==> config.mk <==
export PLATFORM = ihp-sg13g2
export DESIGN_NAME = writeback_stage
export DESIGN_NICKNAME = d
export VERILOG_FILES = /design/src/rtl/writeback_stage.sv
export SDC_FILE = /design/constraint.sdc
export NUM_CORES = 1
export LEC_CHECK = 0
export ABC_AREA = 0
export ABC_CLOCK_PERIOD_IN_PS = 3550
export BUFFER_PORTS_ARGS = -buffer_cell sg13g2_buf_2
export CAP_MARGIN = 25
export CORE_ASPECT_RATIO = 0.5
export CORE_MARGIN = 18
export CORE_UTILIZATION = 56
export CTS_CLUSTER_SIZE = 5
export DETAILED_ROUTE_END_ITERATION = 8
export PLACE_DENSITY = 0.95
export SYNTH_ARGS = -nofsm -noshare
export SYNTH_HDL_FRONTEND = slang
export SYNTH_SLANG_ARGS = --single-unit
==> constraint.sdc <==
create_clock -name clk -period 3.55 [get_ports clk]
set_clock_uncertainty 0.2 [all_clocks]
set_input_delay 0.1775 -clock clk [delete_from_list [all_inputs] [get_ports clk]]
set_output_delay 0.1775 -clock clk [all_outputs]
set_load 0.02 [all_outputs]
==> src/rtl/writeback_stage.sv <==
// writeback_stage: single-entry writeback buffer between the memory stage and
// the register file. It formats load data by size, offset and signedness, flags
// misaligned loads, drives the register-file write port and a forwarding view
// of the held entry, and counts retired entries.
//
// Ports:
//   clk, rst            clock; asynchronous active-high reset
//   in_valid/in_ready   upstream handshake (accept when both high)
//   in_alu_result       ALU result
//   in_mem_data         raw aligned memory word
//   in_dest             destination register index
//   in_reg_write        entry writes a register
//   in_mem_to_reg       select load data (1) or ALU result (0)
//   in_load_size        00 word, 01 halfword, 10 byte, 11 reserved
//   in_load_unsigned    zero-extend (1) or sign-extend (0)
//   in_byte_off         byte address bits [1:0] of the load
//   flush               discard the held entry without retiring it
//   rf_hold             register file cannot take a write this cycle
//   wdat, wreg          register-file write data / index
//   reg_write           single-cycle register-file write strobe
//   fwd_valid/reg/data  forwarding view of the held entry
//   align_err           pulse when a misaligned load retires
//   retire_count        wrapping count of retired entries
module writeback_stage (
   input  logic        clk,
   input  logic        rst,
   input  logic        in_valid,
   output logic        in_ready,
   input  logic [31:0] in_alu_result,
   input  logic [31:0] in_mem_data,
   input  logic [5:0]  in_dest,
   input  logic        in_reg_write,
   input  logic        in_mem_to_reg,
   input  logic [1:0]  in_load_size,
   input  logic        in_load_unsigned,
   input  logic [1:0]  in_byte_off,
   input  logic        flush,
   input  logic        rf_hold,
   output logic [31:0] wdat,
   output logic [5:0]  wreg,
   output logic        reg_write,
   output logic        fwd_valid,
   output logic [5:0]  fwd_reg,
   output logic [31:0] fwd_data,
   output logic        align_err,
   output logic [31:0] retire_count
);

   localparam int unsigned DATA_W = 32;
   localparam int unsigned REG_W  = 6;

   typedef enum logic {EMPTY = 1'b0, FULL = 1'b1} state_t;

   state_t              state_q, state_d;
   logic [DATA_W-1:0]   alu_q, alu_d;
   logic [DATA_W-1:0]   mem_q, mem_d;
   logic [REG_W-1:0]    dest_q, dest_d;
   logic                rw_q, rw_d;
   logic                m2r_q, m2r_d;
   logic [1:0]          size_q, size_d;
   logic                uns_q, uns_d;
   logic [1:0]          off_q, off_d;
   logic [DATA_W-1:0]   count_q, count_d;

   logic                accept;
   logic                retire;
   logic [7:0]          byte_lane;
   logic [15:0]         half_lane;
   logic [DATA_W-1:0]   load_data;
   logic                misaligned;
   logic                dest_ok;

   // State and held-entry registers
   always_ff @(posedge clk or posedge rst) begin
      if (rst) begin
         state_q <= EMPTY;
         alu_q   <= '0;
         mem_q   <= '0;
         dest_q  <= '0;
         rw_q    <= 1'b0;
         m2r_q   <= 1'b0;
         size_q  <= '0;
         uns_q   <= 1'b0;
         off_q   <= '0;
         count_q <= '0;
      end else begin
         state_q <= state_d;
         alu_q   <= alu_d;
         mem_q   <= mem_d;
         dest_q  <= dest_d;
         rw_q    <= rw_d;
         m2r_q   <= m2r_d;
         size_q  <= size_d;
         uns_q   <= uns_d;
         off_q   <= off_d;
         count_q <= count_d;
      end
   end

   // Handshake, next state and capture of an accepted entry
   always_comb begin
      state_d = state_q;
      alu_d   = alu_q;
      mem_d   = mem_q;
      dest_d  = dest_q;
      rw_d    = rw_q;
      m2r_d   = m2r_q;
      size_d  = size_q;
      uns_d   = uns_q;
      off_d   = off_q;
      count_d = count_q;

      // flush blocks acceptance so a flushed cycle can never refill the slot
      in_ready = ((state_q == EMPTY) || !rf_hold) && !flush;
      accept   = in_valid && in_ready;
      retire   = (state_q == FULL) && !rf_hold && !flush;

      if (flush) begin
         state_d = EMPTY;
      end else if (accept) begin
         state_d = FULL;
      end else if (retire) begin
         state_d = EMPTY;
      end

      if (accept) begin
         alu_d  = in_alu_result;
         mem_d  = in_mem_data;
         dest_d = in_dest;
         rw_d   = in_reg_write;
         m2r_d  = in_mem_to_reg;
         size_d = in_load_size;
         uns_d  = in_load_unsigned;
         off_d  = in_byte_off;
      end

      if (retire) begin
         count_d = count_q + DATA_W'(1);
      end
   end

   // Load formatting and write qualification from the held entry
   always_comb begin
      case (off_q)
         2'd0:    byte_lane = mem_q[7:0];
         2'd1:    byte_lane = mem_q[15:8];
         2'd2:    byte_lane = mem_q[23:16];
         default: byte_lane = mem_q[31:24];
      endcase
      // odd halfword offsets are misaligned, so only off[1] picks the lane
      half_lane = off_q[1] ? mem_q[31:16] : mem_q[15:0];

      case (size_q)
         2'b01:   load_data = {{16{!uns_q && half_lane[15]}}, half_lane};
         2'b10:   load_data = {{24{!uns_q && byte_lane[7]}}, byte_lane};
         default: load_data = mem_q;
      endcase

      misaligned = m2r_q && ((size_q == 2'b11) ||
                             ((size_q == 2'b00) && (off_q != 2'd0)) ||
                             ((size_q == 2'b01) && off_q[0]));
      // legal destinations are 1..31: bit 5 clear and not register 0
      dest_ok    = !dest_q[5] && (dest_q[4:0] != 5'd0);

      wdat         = m2r_q ? load_data : alu_q;
      wreg         = dest_q;
      fwd_valid    = (state_q == FULL) && rw_q && dest_ok && !misaligned;
      reg_write    = retire && rw_q && dest_ok && !misaligned;
      align_err    = retire && misaligned;
      fwd_reg      = wreg;
      fwd_data     = wdat;
      retire_count = count_q;
   end

endmodule

* Word-level counts from Yosys, hierarchy flattened
Cells that the tools add are included.
Widths: inputs -> output; s select.
** Word-level totals
- Memory bits (read-only) :: 0
- Logic and storage cells :: 54
- Register bits after elaboration :: 110
- Output and inout bits :: 112
- RAM bits :: 0
- Memories :: 0
- Bits in latches :: 0
** Cells by class
- Bitwise operators :: 1
- Order comparisons :: 0
- Shift-type cells :: 0
- Muxes and demuxes :: 7
- Divide/modulo/power cells :: 0
- $mul :: 0
- Add/sub/neg operators :: 1
- Equality and inequality tests :: 5
- Reductions and logical operators :: 30
** Operator list (number)
- $pmux 32 s2 :: 1
- $add 32x1->32 const B :: 1
- $mux 32 :: 1
- $pmux 8 s3 :: 1
- $logic_and 1x1->1 :: 17
- $mux 16 :: 1
- $eq 2x2->1 const B :: 3
- $logic_not 1->1 :: 5
- $reduce_bool 5->1 :: 1
- $eq 2x1->1 const B :: 2
- $logic_not 2->1 :: 2
- $logic_or 1x1->1 :: 3
- $mux 1 :: 3
- $reduce_bool 3->1 :: 1
- $reduce_bool 2->1 :: 1
- $not 1->1 :: 1

* Longest topological paths before layout
Gate-level depths: netlist (run 1).
- Depth after elaboration :: 7
- Mapped depth :: 8
- Depth with buffers taken out :: 4

* Worst setup path before layout (run 1)
No wires, ideal clock.
- Kind :: register to output
- From :: register off_q[0]
- To :: output wdat[21]
- Data required time :: 3.172 ns
- Arrival time :: 1.246 ns
- Buffers on the path :: 4
- Setup slack :: 1.927 ns
- Cell stages (with the launch flop) :: 9
- Path through :: dfrbpq_1 > buf_4 > mux4_1 > a22oi_1 > or3_1 > buf_1 > buf_2 > nand2_1 > buf_1
** On the way
- Longest elaborated chain between the ends :: 5
- Elaborated cells on any way between the ends :: 7
** Ends and longest elaborated chain
- start: declaration :: line 62 : logic [1:0] off_q, off_d;
- start signal: assignment :: line 84 : off_q <= '0;
- start signal: assignment :: line 95 : off_q <= off_d;
- $eq 2x2->1, or another cell as far along :: line 144 : case (off_q)
- $pmux 8 s3 (*) :: line 144
- $logic_and 1x1->1 (*) :: line 155 : 2'b10: load_data = {{24{!uns_q && byte_lane[7]}}, byte_lane};
- $pmux 32 s2 (*) :: line 153 : case (size_q)
- $mux 32 (*) :: line 165 : wdat = m2r_q ? load_data : alu_q;
- end: declaration :: line 39 : output logic [31:0] wdat,
Every way passes the cells marked *; elsewhere a longest branch is shown, timed or not.

* Worst setup path after layout (run 1)
- From :: register size_q[0]
- To :: output reg_write
** On the way
- Longest elaborated chain between the ends :: 7
- Elaborated cells on any way between the ends :: 10
** Ends and longest elaborated chain
- start: declaration :: line 60 : logic [1:0] size_q, size_d;
- start signal: assignment :: line 93 : size_q <= size_d;
- $logic_not 2->1 :: line 160 : ((size_q == 2'b00) && (off_q != 2'd0)) ||
- $logic_and 1x1->1 :: line 160
- $logic_or 1x1->1 :: line 159 : misaligned = m2r_q && ((size_q == 2'b11) ||
- $logic_or 1x1->1 (*) :: line 160
- $logic_and 1x1->1 (*) :: line 159
- $logic_not 1->1 (*) :: line 168 : reg_write = retire && rw_q && dest_ok && !misaligned;
- $logic_and 1x1->1 (*) :: line 168
- end: declaration :: line 41 : output logic reg_write,
Marked as above.

==> results by group, run 1 <==
GRT
  – Routing usage on Metal3: 16.2%
  – Initial antenna violation count: 0
  – Top Usage Layer GRT: Metal2
  – First-pass GRT wire length: 42.8 mm
  – Largest net degree at the start of global routing: 17
  – Metal4 GRT Util: 2.25%
  – Overflow after GRT: 0
  – Total GRT Usage: about an eighth
  – Vias in the first global route: 5407
  – Grt Metal2 use: 35.1%

STA
  – Hold Worst Slack: 0.0442 ns
  – Max-slew violations: 0
  – Fmax: ~420 MHz
  – Final Hold Viols: 0
  – Tcrit/Tclk final: 67.4%
  – Setup Viol. Count Final: 0
  – Post-layout minimum cycle time: 2.39 ns
  – Max-fanout violation count: 1
  – Setup TNS: 0 ns
  – Slew @ Worst Pin: 0.403 ns
  – RSZ-0062 raised after global routing: no
  – Max-slew headroom: 83.9%
  – Final WS setup: 1.16 ns

Finish
  – Most frequent cells in the layout: buf_2, dfrbpq_1, dlygate4sd3_1
  – Nets: a little under 900
  – Commonest non-fill, non-tap cell in the layout: buf_2
  – Diode count: 0
  – Area growth, synth to finish: 36.3%
  – Share of layout cells above drive strength 1: between 20% and 30%
  – Fill cells: 529

Route
  – Routed via count: around 5600
  – Post-DR vias/cell: about 7
  – DRC violations left: 0
  – Iter 0 DRT Violations: between 700 and 800
  – Antenna-violating nets left: 0
  – WL final: ~29 mm
  – Drt first pass iters: 5
  – Post-DR wirelength/cell: 36.0 um

Pwr
  – Power density over the cells: 289 mW/mm2
  – Total leakage power: between 300 and 400 nW
  – Peak supply drop: between 5000 and 6000 uV

Setup path
  – Crit-path slowest cell: nor2b_1
  – Crit end category: output pin
  – Worst R2R Start: state_q
  – RR Endpoint: alu_q[18]
  – Required @ worst endpoint: 3.17 ns
  – Worst setup path category: flop to output pin
  – CP Data Arrival Time: 2.02 ns
  – R2r setup slk: 1.58 ns
  – Critical path cell sequence: buf_1 > buf_1 > nor2b_1 > buf_1 > a21oi_1 > a221oi_1 > nor2b_1 > buf_2
  – Max incr delay on CP: between 0.2 and 0.3 ns
  – Most numerous cell on the critical path: buf_1
  – Startpoint Class: flop
  – R2R depth: 6
  – Worst-path fanout max: 8

Yosys
  – Seq cells post-synth: 110
  – Syn Inst Count: 519
  – Synthesis Warnings: 1
  – Register area share after synthesis: 53.2%
  – Post-Syn Area: 0.0101 mm2
  – Syn_nets: 601
  – Post-synthesis cell type count: 29
  – Synthesized area per cell: slightly below 20 um2

Placement
  – PortBufs: around 190
  – DPL Wire Length: 18.6 mm
  – Pre-CTS setup slack: 1.68 ns
  – Routability cong.: roughly 0.58

Clock tree
  – Root buffer cell: buf_8
  – Clock Path Buffers: 2
  – CTS tree: built
  – Clock Sinks: 110
  – CTS buffer count: 17
  – Clock transition at path regs: 0.03 ns
  – Post-CTS sizing: 0
  – H-Tree Level Count: 4
  – Worst skew pair latency: 0.30 ns

Outcome
  – Outcome: finished with violations
  – Failing checks: max-fanout violations

Floorplanning
  – Initial core utilization: 58.9%
  – # Taps: 0
  – FP Rows: 24
  – Chip Height: 131 um
  – Core area: between 0.015 and 0.02 mm2
  – Die footprint: between 0.02 and 0.03 mm2
  – Ports: 194
  – Die W: 226 um

Job
  – Max-cap violations: 0

Hold path
  – Hold Path Class: input pin to async pin
[repair_timing]
action                    in CTS  in global routing
setup buffers                  0                  0
hold endpoints to repair      79                  0
hold buffers                  80                  0
[layer usage]
layer	wire length, um	vias up
Metal1	-	2460
Metal2	15100	2662
Metal3	10300	450
Metal4	3350	9
Metal5	25	-
[synth_stat cells (all sizes together)]
master,count,area (um2)
nor2b,4,36.3
mux2,78,1420
xor2,3,43.5
and3,1,12.7
nand2,34,247
nor2,6,43.5
xnor2,29,421
a221oi,9,131
nand2b,2,18.1
and4,1,14.5
mux4,8,305
buf,69,562
nor3,5,59.9
inv,39,212
a22oi,41,445
o21ai,16,145
nand3,32,290
a21oi,5,45.4
or2,1,9.07
nand4,14,152
or3,1,12.7
dfrbpq,110,5390
nor4,4,54.4
and2,7,63.5
[power breakdown]
group / switching, mW / internal (mW)
clock: 0.363 / 0.677
combinational: 0.536 / 0.414
sequential: 0.123 / 1.88
[stage by stage]
| stage | utilization [%] | cells | area (um2) | total power [mW] |
|---|---|---|---|---|
| floorplan | - | 519 | 10100 | 2.52 |
| global placement | 68.3 | 701 | 11700 | 2.80 |
| detailed placement | 68.3 | 701 | 11700 | 2.84 |
| CTS | 80.3 | 800 | 13800 | 3.92 |
| global route | 80.3 | 800 | 13800 | 4.11 |
| finish | 80.3 | 800 | 13800 | 3.99 |
[how the worst max path moves through the flow]
stage,cells past startpoint,start,slack (ns),endpoint
2_1_floorplan,1,rst,1.08,alu_q[0]
3_3_place_gp,9,size_q[0],1.77,wdat[11]
3_5_place_dp,8,size_q[0],1.68,reg_write
4_1_cts,8,size_q[0],1.31,reg_write
5_1_grt,8,size_q[0],1.06,reg_write
6_report,8,size_q[0],1.16,reg_write
[layout make-up]
type,count,area [um2],area share (%)
Timing Repair Buffer,331,3480,25.2
Clock buffer,17,749,5.43
Multi-Input combinational cell,301,3970,28.7
Sequential cell,110,5390,39.0
Clock inverter,2,10.9,0.0788
Inverter,39,212,1.54
[critical path, delay by kind of cell, from the launching register on]
| kind | cells | cell delay, ns |
|---|---|---|
| AOI/OAI and AO/OA | 2 | 0.38 |
| buffers and inverters | 4 | 0.67 |
| DFF | 1 | 0.21 |
| and+or+nand+nor | 2 | 0.45 |
[kinds of logic after synthesis]
group / after synthesis / share of synthesized area, %
AO/OA/AOI/OAI: 71 / 7.56
buffers and inverters: 108 / 7.65
flip-flops: 110 / 53.2
XOR/XNOR: 32 / 4.59
multiplexers: 86 / 17.0
AND/OR/NAND/NOR: 112 / 10.0
Power figures use the tool's default switching activity.
==> run 2, diff against run 1 <==
==> config.mk (replaced) <==
export PLATFORM = ihp-sg13g2
export DESIGN_NAME = writeback_stage
export DESIGN_NICKNAME = d
export VERILOG_FILES = /design/src/rtl/writeback_stage.sv
export SDC_FILE = /design/constraint.sdc
export NUM_CORES = 1
export LEC_CHECK = 0
export ABC_AREA = 1
export ABC_CLOCK_PERIOD_IN_PS = 2070
export BUFFER_PORTS_ARGS = -buffer_cell sg13g2_buf_2
export CAP_MARGIN = 25
export CORE_ASPECT_RATIO = 0.5
export CORE_MARGIN = 18
export CORE_UTILIZATION = 47
export CTS_CLUSTER_SIZE = 5
export DETAILED_ROUTE_END_ITERATION = 8
export PLACE_DENSITY = 0.89
export SYNTH_ARGS = -nofsm -noshare
export SYNTH_HDL_FRONTEND = slang
export SYNTH_SLANG_ARGS = --single-unit
==> constraint.sdc (replaced) <==
create_clock -name clk -period 2.07 [get_ports clk]
set_clock_uncertainty 0.2 [all_clocks]
set_input_delay 0.1035 -clock clk [delete_from_list [all_inputs] [get_ports clk]]
set_output_delay 0.1035 -clock clk [all_outputs]
set_load 0.02 [all_outputs]
==> run 2 against run 1 <==
Compared with the run above:
- the run still ends with max-fanout violations unresolved
- via count is 12% higher
- sequential power is 62% higher
- global-route usage is 1.8 points lower
- power is 66% higher
- hold slack better by 0.0012 ns
- highest routed layer unchanged
- combinational power is 67% higher
- critical path depth is 3 higher
- sequential cell count stayed put
- non-clock buffer count is 25 higher
- area after synthesis is 1.2% higher
==> results by group, run 2 <==
Outcome
  – Outcome: finished with violations
  – Failing checks: max-fanout violations

Clock tree
  – CTS tree: built
  – Clock transition at path regs: 0.03 ns (about the same)
  – CTS buffer count: 17 (unchanged)
  – Clock Sinks: 110 (unchanged)
  – Root buffer cell: buf_8
  – Clock Path Buffers: 2 (unchanged)
  – H-Tree Level Count: 4 (unchanged)
  – Worst skew pair latency: 0.30 ns (about the same)

Placement
  – DPL Wire Length: 20.2 mm (+8.8%)
  – PortBufs: 193 (unchanged)
  – DP Area: 0.0121 mm2 (+2.7%)
  – Routability cong.: 0.531 (-8.7%)
  – Pre-CTS setup slack: 0.223 ns (-1.45 ns)

Route
  – Drt first pass iters: 4 (-1)
  – Iter 0 DRT Violations: 676 (-7.9%)
  – Metal3 wire len: 10.1 mm (-1.7%)
  – WL Metal2: 15.5 mm (+2.8%)
  – Routed via count: 6243 (+12%)
  – Post-DR wirelength/cell: 30.1 um (-16%)
  – WL final: 29.2 mm (+1.5%)
  – DRC violations left: 0 (unchanged)
  – WL Metal4: 3.42 mm (+1.8%)
  – Post-DR vias/cell: 6.42 (-7.9%)
  – Antenna-violating nets left: 0 (unchanged)

Finish
  – Diode count: 0 (unchanged)
  – Design area: 0.0142 mm2 (+3.2%)
  – Area growth, synth to finish: 39.0%
  – Nets: 1054 (+20%)
  – Multi-input logic area: 0.00386 mm2 (-2.6%)
  – Share of layout cells above drive strength 1: 23.9% (-2.9 points)
  – Fill cells: 915 (+73%)
  – Most frequent cells in the layout: buf_2, dfrbpq_1, inv_1
  – Register area: 0.00539 mm2 (about the same)
  – Commonest non-fill, non-tap cell in the layout: buf_2

STA
  – Final WS setup: 0.0510 ns (-1.11 ns)
  – Final Hold Viols: 0 (unchanged)
  – RSZ-0062 raised after global routing: yes
  – Post-layout minimum cycle time: around 2.0 ns
  – Max-fanout violation count: 1 (unchanged)
  – Fmax: 495 MHz
  – Setup Viol. Count Final: 0 (unchanged)
  – Setup TNS: 0 ns (unchanged)
  – Hold Worst Slack: 0.0454 ns (+0.00119 ns)
  – Slew @ Worst Pin: 0.279 ns (-0.124 ns)
  – Max-slew headroom: 88.9% (+5.0 points)
  – Max-slew violations: 0 (unchanged)
  – Tcrit/Tclk final: 97.5%

GRT
  – Vias in the first global route: 5918 (+9.5%)
  – Initial antenna violation count: 0 (unchanged)
  – First-pass GRT wire length: 43.5 mm (+1.7%)
  – Largest net degree at the start of global routing: 17 (unchanged)
  – Total GRT Usage: 11.0% (-1.8 points)
  – Overflow after GRT: 0 (unchanged)

Yosys
  – Synthesis Warnings: 1 (unchanged)
  – Primary FF master, synth: dfrbpq_1
  – Post-synth top area share: 52.6% (-0.62 points)
  – Commonest cells post-synth: dfrbpq_1, a21oi_1, inv_1
  – Syn Inst Count: 669 (+29%)
  – Post-synth top area cell: dfrbpq_1
  – Top-count cell post-synth: dfrbpq_1
  – Post-Syn Area: 0.0102 mm2 (+1.2%)
  – Register area share after synthesis: 52.6% (-0.62 points)
  – Top cells by area, synth: dfrbpq_1, a21oi_1, nor2_1, buf_1, a22oi_1
  – Seq cells post-synth: 110 (unchanged)
  – Syn_nets: 751 (+25%)
  – Post-synthesis cell type count: 21 (-28%)
  – Synthesized area per cell: 15.3 um2 (-22%)

Setup path
  – R2r setup slk: 0.23 ns (-1.35 ns)
  – Critical path origin: off_q[1]
  – RR Endpoint: retire_count[28]
  – Setup crit end: fwd_data[21]
  – Required @ worst endpoint: 1.77 ns (-1.40 ns)
  – Worst-path fanout max: 8 (unchanged)
  – CP Data Arrival Time: 1.72 ns (-0.30 ns)
  – Startpoint Class: flop
  – Worst R2R Start: retire_count[2]
  – R2R depth: 9 (+3)
  – Crit end category: output pin
  – Worst setup path category: flop to output pin

Pwr
  – Peak supply drop: 4700 uV (-16%)
  – Tot Pwr: 6.63 mW (+66%)
  – Total leakage power: 576 nW (+58%)
  – Power density over the cells: 465 mW/mm2 (+61%)

Floorplanning
  – Die footprint: 0.0344 mm2 (+16%)
  – Initial core utilization: 48.2% (-11 points)
  – Chip Height: 140 um (+7.1%)
  – Core area: 0.0213 mm2 (+24%)
  – Die W: 245 um (+8.2%)
  – FP Rows: 27 (+13%)
  – Ports: 194 (unchanged)
  – # Taps: 0 (unchanged)

Hold path
  – Hold Path Class: input pin to flop

Job
  – Max-cap violations: 0 (unchanged)
## run 2: changes by cell type after synthesis, moves of 18 or more
cell / change
inv_1: +51
nand3_1: -18
a21oi_1: +86
mux2_1: -58
nor2_1: +81
## run 2: what timing repair did
action	4_1_cts	5_1_grt
pin swaps	0	1
gates resized for setup	2	4
hold endpoints to repair	84	0
setup endpoints to repair	36	53
hold buffers	84	0
setup buffers	0	5
## run 2: worst min path at each step
stage / startpoint / endpoint / slack, ns / cells after the start
after global routing: in_valid / rw_q / 0.04 / 3
after global placement: flush / state_q / 0.04 / 2
after detailed placement: flush / state_q / 0.05 / 2
after floorplan: flush / state_q / -0.04 / 1
final: in_valid / rw_q / 0.05 / 3
after CTS: in_valid / rw_q / 0.01 / 3
## run 2: report_power, final
| group | switching (mW) | total [mW] | internal, mW |
|---|---|---|---|
| registers | 0.129 | 3.25 | 3.12 |
| clock network | 0.617 | 1.78 | 1.16 |
| logic | 0.970 | 1.59 | 0.624 |
| total | 1.72 | 6.63 | 4.91 |
## run 2: cells by family after synthesis
kind of cell / count (synthesis) / synth area share, %
AND/OR/NAND/NOR: 183 / 14.3
flip-flops: 110 / 52.6
buffers and inverters: 162 / 9.88
multiplexers: 20 / 3.54
XOR/XNOR: 23 / 3.26
AO/OA/AOI/OAI: 171 / 16.5
## run 2: stage by stage
step                      util [%]  cells
final                         67.0    972
after global routing          67.0    972
after CTS                     66.8    967
after detailed placement      56.7    864
after global placement        56.7    864
after floorplan                  -    669
## run 2: area by class of cell
cell class / instances / share of cell area, %
clock buffer: 17 / 5.26
clock inverter: 2 / 0.0764
inverter: 90 / 3.45
multi-input combinational: 397 / 27.1
sequential: 110 / 37.8
timing repair buffer: 356 / 26.2
## run 2: metal layers
layer   vias up  GRT usage (%)  part of all wire (%)
Metal1     2883              -                     -
Metal2     2880           30.9                    53
Metal3      465           13.6                    35
Metal4       15           2.21                    12
Metal5        -         0.0495                  0.46
## run 2: worst max-delay path: stages (launching register included)
cell      delay (ns)
dfrbpq_2        0.23
buf_4           0.11
nand2_1         0.05
inv_1           0.04
o21ai_1         0.10
a21o_1          0.17
nor2_2          0.06
a21oi_2         0.21
buf_1           0.14
buf_1           0.08
a22oi_1         0.09
buf_2           0.13
==> run 3, diff against run 2 <==
--- a/config.mk
+++ b/config.mk
@@ -6,15 +6,15 @@
 export NUM_CORES = 1
 export LEC_CHECK = 0
 export ABC_AREA = 1
-export ABC_CLOCK_PERIOD_IN_PS = 2070
+export ABC_CLOCK_PERIOD_IN_PS = 2080
 export BUFFER_PORTS_ARGS = -buffer_cell sg13g2_buf_2
 export CAP_MARGIN = 25
 export CORE_ASPECT_RATIO = 0.5
 export CORE_MARGIN = 18
-export CORE_UTILIZATION = 47
+export CORE_UTILIZATION = 52
 export CTS_CLUSTER_SIZE = 5
 export DETAILED_ROUTE_END_ITERATION = 8
-export PLACE_DENSITY = 0.89
+export PLACE_DENSITY = 0.93
 export SYNTH_ARGS = -nofsm -noshare
 export SYNTH_HDL_FRONTEND = slang
 export SYNTH_SLANG_ARGS = --single-unit
==> constraint.sdc (replaced) <==
create_clock -name clk -period 2.08 [get_ports clk]
set_clock_uncertainty 0.2 [all_clocks]
set_input_delay 0.104 -clock clk [delete_from_list [all_inputs] [get_ports clk]]
set_output_delay 0.104 -clock clk [all_outputs]
set_load 0.02 [all_outputs]
==> run 3 against run 2 <==
Compared with the run above:
- the run still ends with max-fanout violations unresolved
- sequential cell count unchanged
- hold slack better by 0.048 ns
- first-iteration DRC count up 4.3%
- register-to-register slack worse by 0.06 ns
- die area down 7.7%
- power down 0.62%
- via count down 0.64%
- routed wire length up 0.16%
- cell count down 0.82%
- highest routed layer unchanged
==> results by group, run 3 (same netlist as run 2, synthesis figures left out) <==
Outcome
  – Outcome: finished with violations
  – Failing checks: max-fanout violations

Route
  – Iter 0 DRT Violations: 705 (+4.3%)
  – WL final: 29.3 mm (+0.16%)
  – DRC violations left: 0 (unchanged)
  – Routed via count: 6203 (-0.64%)
  – Drt first pass iters: 5 (+1)
  – WL Metal2: 15.8 mm (+1.4%)
  – Metal3 wire len: 10.6 mm (+4.7%)
  – Antenna-violating nets left: 0 (unchanged)
  – Post-DR vias/cell: 6.43 (+0.18%)
  – Post-DR wirelength/cell: 30.4 um (+0.99%)
  – WL Metal4: 2.87 mm (-16%)

Finish
  – Post-Layout Cell Count: 964 (-0.82%)
  – Commonest non-fill, non-tap cell in the layout: buf_2
  – Diode count: 0 (unchanged)
  – Area growth, synth to finish: 38.1%
  – Share of layout cells above drive strength 1: 24.2% (+0.30 points)
  – Most frequent cells in the layout: buf_2, dfrbpq_1, inv_1, a21oi_1, nor2_1
  – Post-layout util: 72.6% (+5.6 points)
  – Nets: 1046 (-0.76%)
  – Design area: 0.0142 mm2 (-0.65%)
  – Fill cells: 786 (-14%)

Pwr
  – Tot Pwr: 6.59 mW (-0.62%)
  – Total leakage power: 469 nW (-19%)
  – Power density over the cells: 465 mW/mm2 (about the same)
  – Peak supply drop: 7470 uV (+59%)

Setup path
  – R2R depth: 9 (unchanged)
  – Worst setup path category: flop to output pin
  – RR Endpoint: retire_count[28]
  – Required @ worst endpoint: 1.78 ns (about the same)
  – CP Data Arrival Time: 1.69 ns (-0.03 ns)
  – Startpoint Class: flop
  – Crit-path slowest cell: dfrbpq_2
  – Crit end category: output pin
  – Critical path origin: off_q[1]
  – R2r setup slk: 0.17 ns (-0.06 ns)
  – Critical path cell sequence: buf_2 > nand2_1 > inv_2 > a22oi_1 > a21o_1 > nor2_1 > a21oi_2 > buf_8 > a22oi_1 > buf_2
  – Worst-path fanout max: 8 (unchanged)
  – Setup crit end: wdat[26]
  – Worst R2R Start: retire_count[1]
  – Max incr delay on CP: 0.22 ns (about the same)

Floorplanning
  – # Taps: 0 (unchanged)
  – Chip Height: 135 um (-3.7%)
  – Die footprint: 0.0317 mm2 (-7.7%)
  – Ports: 194 (unchanged)
  – Core area: 0.0195 mm2 (-8.4%)
  – Die W: 235 um (-4.2%)
  – Initial core utilization: 52.6% (+4.4 points)
  – FP Rows: 26 (-3.7%)

Placement
  – Pre-CTS setup slack: 0.219 ns (-0.00347 ns)
  – DPL Wire Length: 20.5 mm (+1.3%)
  – PortBufs: 193 (unchanged)
  – DP Cell Count: 862 (-0.23%)
  – DP Area: 0.0120 mm2 (-0.20%)
  – Routability cong.: 0.529 (-0.43%)

STA
  – Hold Worst Slack: 0.0939 ns (+0.0485 ns)
  – Max-fanout violation count: 1 (unchanged)
  – Fmax: 500 MHz
  – Setup Viol. Count Final: 0 (unchanged)
  – Max-slew headroom: 87.9% (-0.91 points)
  – Slew @ Worst Pin: 0.302 ns (+0.0228 ns)
  – Tcrit/Tclk final: 96.1%
  – Final WS setup: 0.0816 ns (+0.0306 ns)
  – Final Hold Viols: 0 (unchanged)
  – Post-layout minimum cycle time: 2.00 ns
  – Max-slew violations: 0 (unchanged)
  – Setup TNS: 0 ns (unchanged)

Hold path
  – Hold Path Class: flop to flop

Clock tree
  – Clock Path Buffers: 2 (unchanged)
  – H-Tree Level Count: 4 (unchanged)
  – Clock Sinks: 110 (unchanged)
  – CTS tree: built
  – Worst skew pair latency: 0.29 ns (about the same)
  – Clock transition at path regs: 0.03 ns (about the same)
  – CTS buffer count: 17 (unchanged)
  – Root buffer cell: buf_8

GRT
  – Largest net degree at the start of global routing: 17 (unchanged)
  – First-pass GRT wire length: 43.9 mm (+1.1%)
  – Initial antenna violation count: 0 (unchanged)
  – Vias in the first global route: 6031 (+1.9%)
  – Total GRT Usage: 12.1% (+1.1 points)
  – Overflow after GRT: 0 (unchanged)

Job
  – Max-cap violations: 0 (unchanged)
[run 3: cell types whose count changed in the layout (fill, tap and decap cells not counted), sizes merged]
cell / change
buf: -5
dlygate4sd3: -3
[run 3: final cells by class]
class	count	area [um2]	area share [%]
Sequential cell	110	5390	38.1
Multi-Input combinational cell	397	3860	27.3
Timing Repair Buffer	348	3650	25.8
Clock buffer	17	749	5.29
Inverter	90	494	3.49
Clock inverter	2	10.9	0.0769
[run 3: critical path, delay by kind of cell, from the launching register on]
kind                   cells  cell delay [ns]
and+or+nand+nor            2             0.20
DFF                        1             0.22
AOI/OAI and AO/OA          4             0.48
buffers and inverters      4             0.50
[run 3: routing by layer]
layer / vias up / part of all wire [%] / global-route usage [%]
Metal4: 10 / 9.8 / 1.22
Metal1: 2862 / - / -
Metal3: 459 / 36 / 15.6
Metal2: 2872 / 54 / 34.2
Metal5: - / 0.14 / 0
[run 3: report_power, final]
group          switching (mW)  total [mW]  internal, mW
clock network           0.612        1.77          1.15
logic                   0.961        1.58         0.616
registers               0.132        3.24          3.11
[run 3: what timing repair did]
item,4_1_cts,5_1_grt
hold endpoints to repair,85,0
gates resized for setup,2,5
setup buffers,0,2
pin swaps,0,0
endpoints found under the setup margin,32,62
hold buffers,81,0
[run 3: worst min path at each step]
stage | start | endpoint | slack, ns | cells after the start
floorplan | flush | state_q | -0.04 | 1
global placement | flush | state_q | 0.04 | 2
detailed placement | flush | state_q | 0.05 | 2
CTS | alu_q[1] | alu_q[1] | 0.09 | 2
global route | alu_q[4] | alu_q[4] | 0.12 | 2
finish | alu_q[4] | alu_q[4] | 0.09 | 2
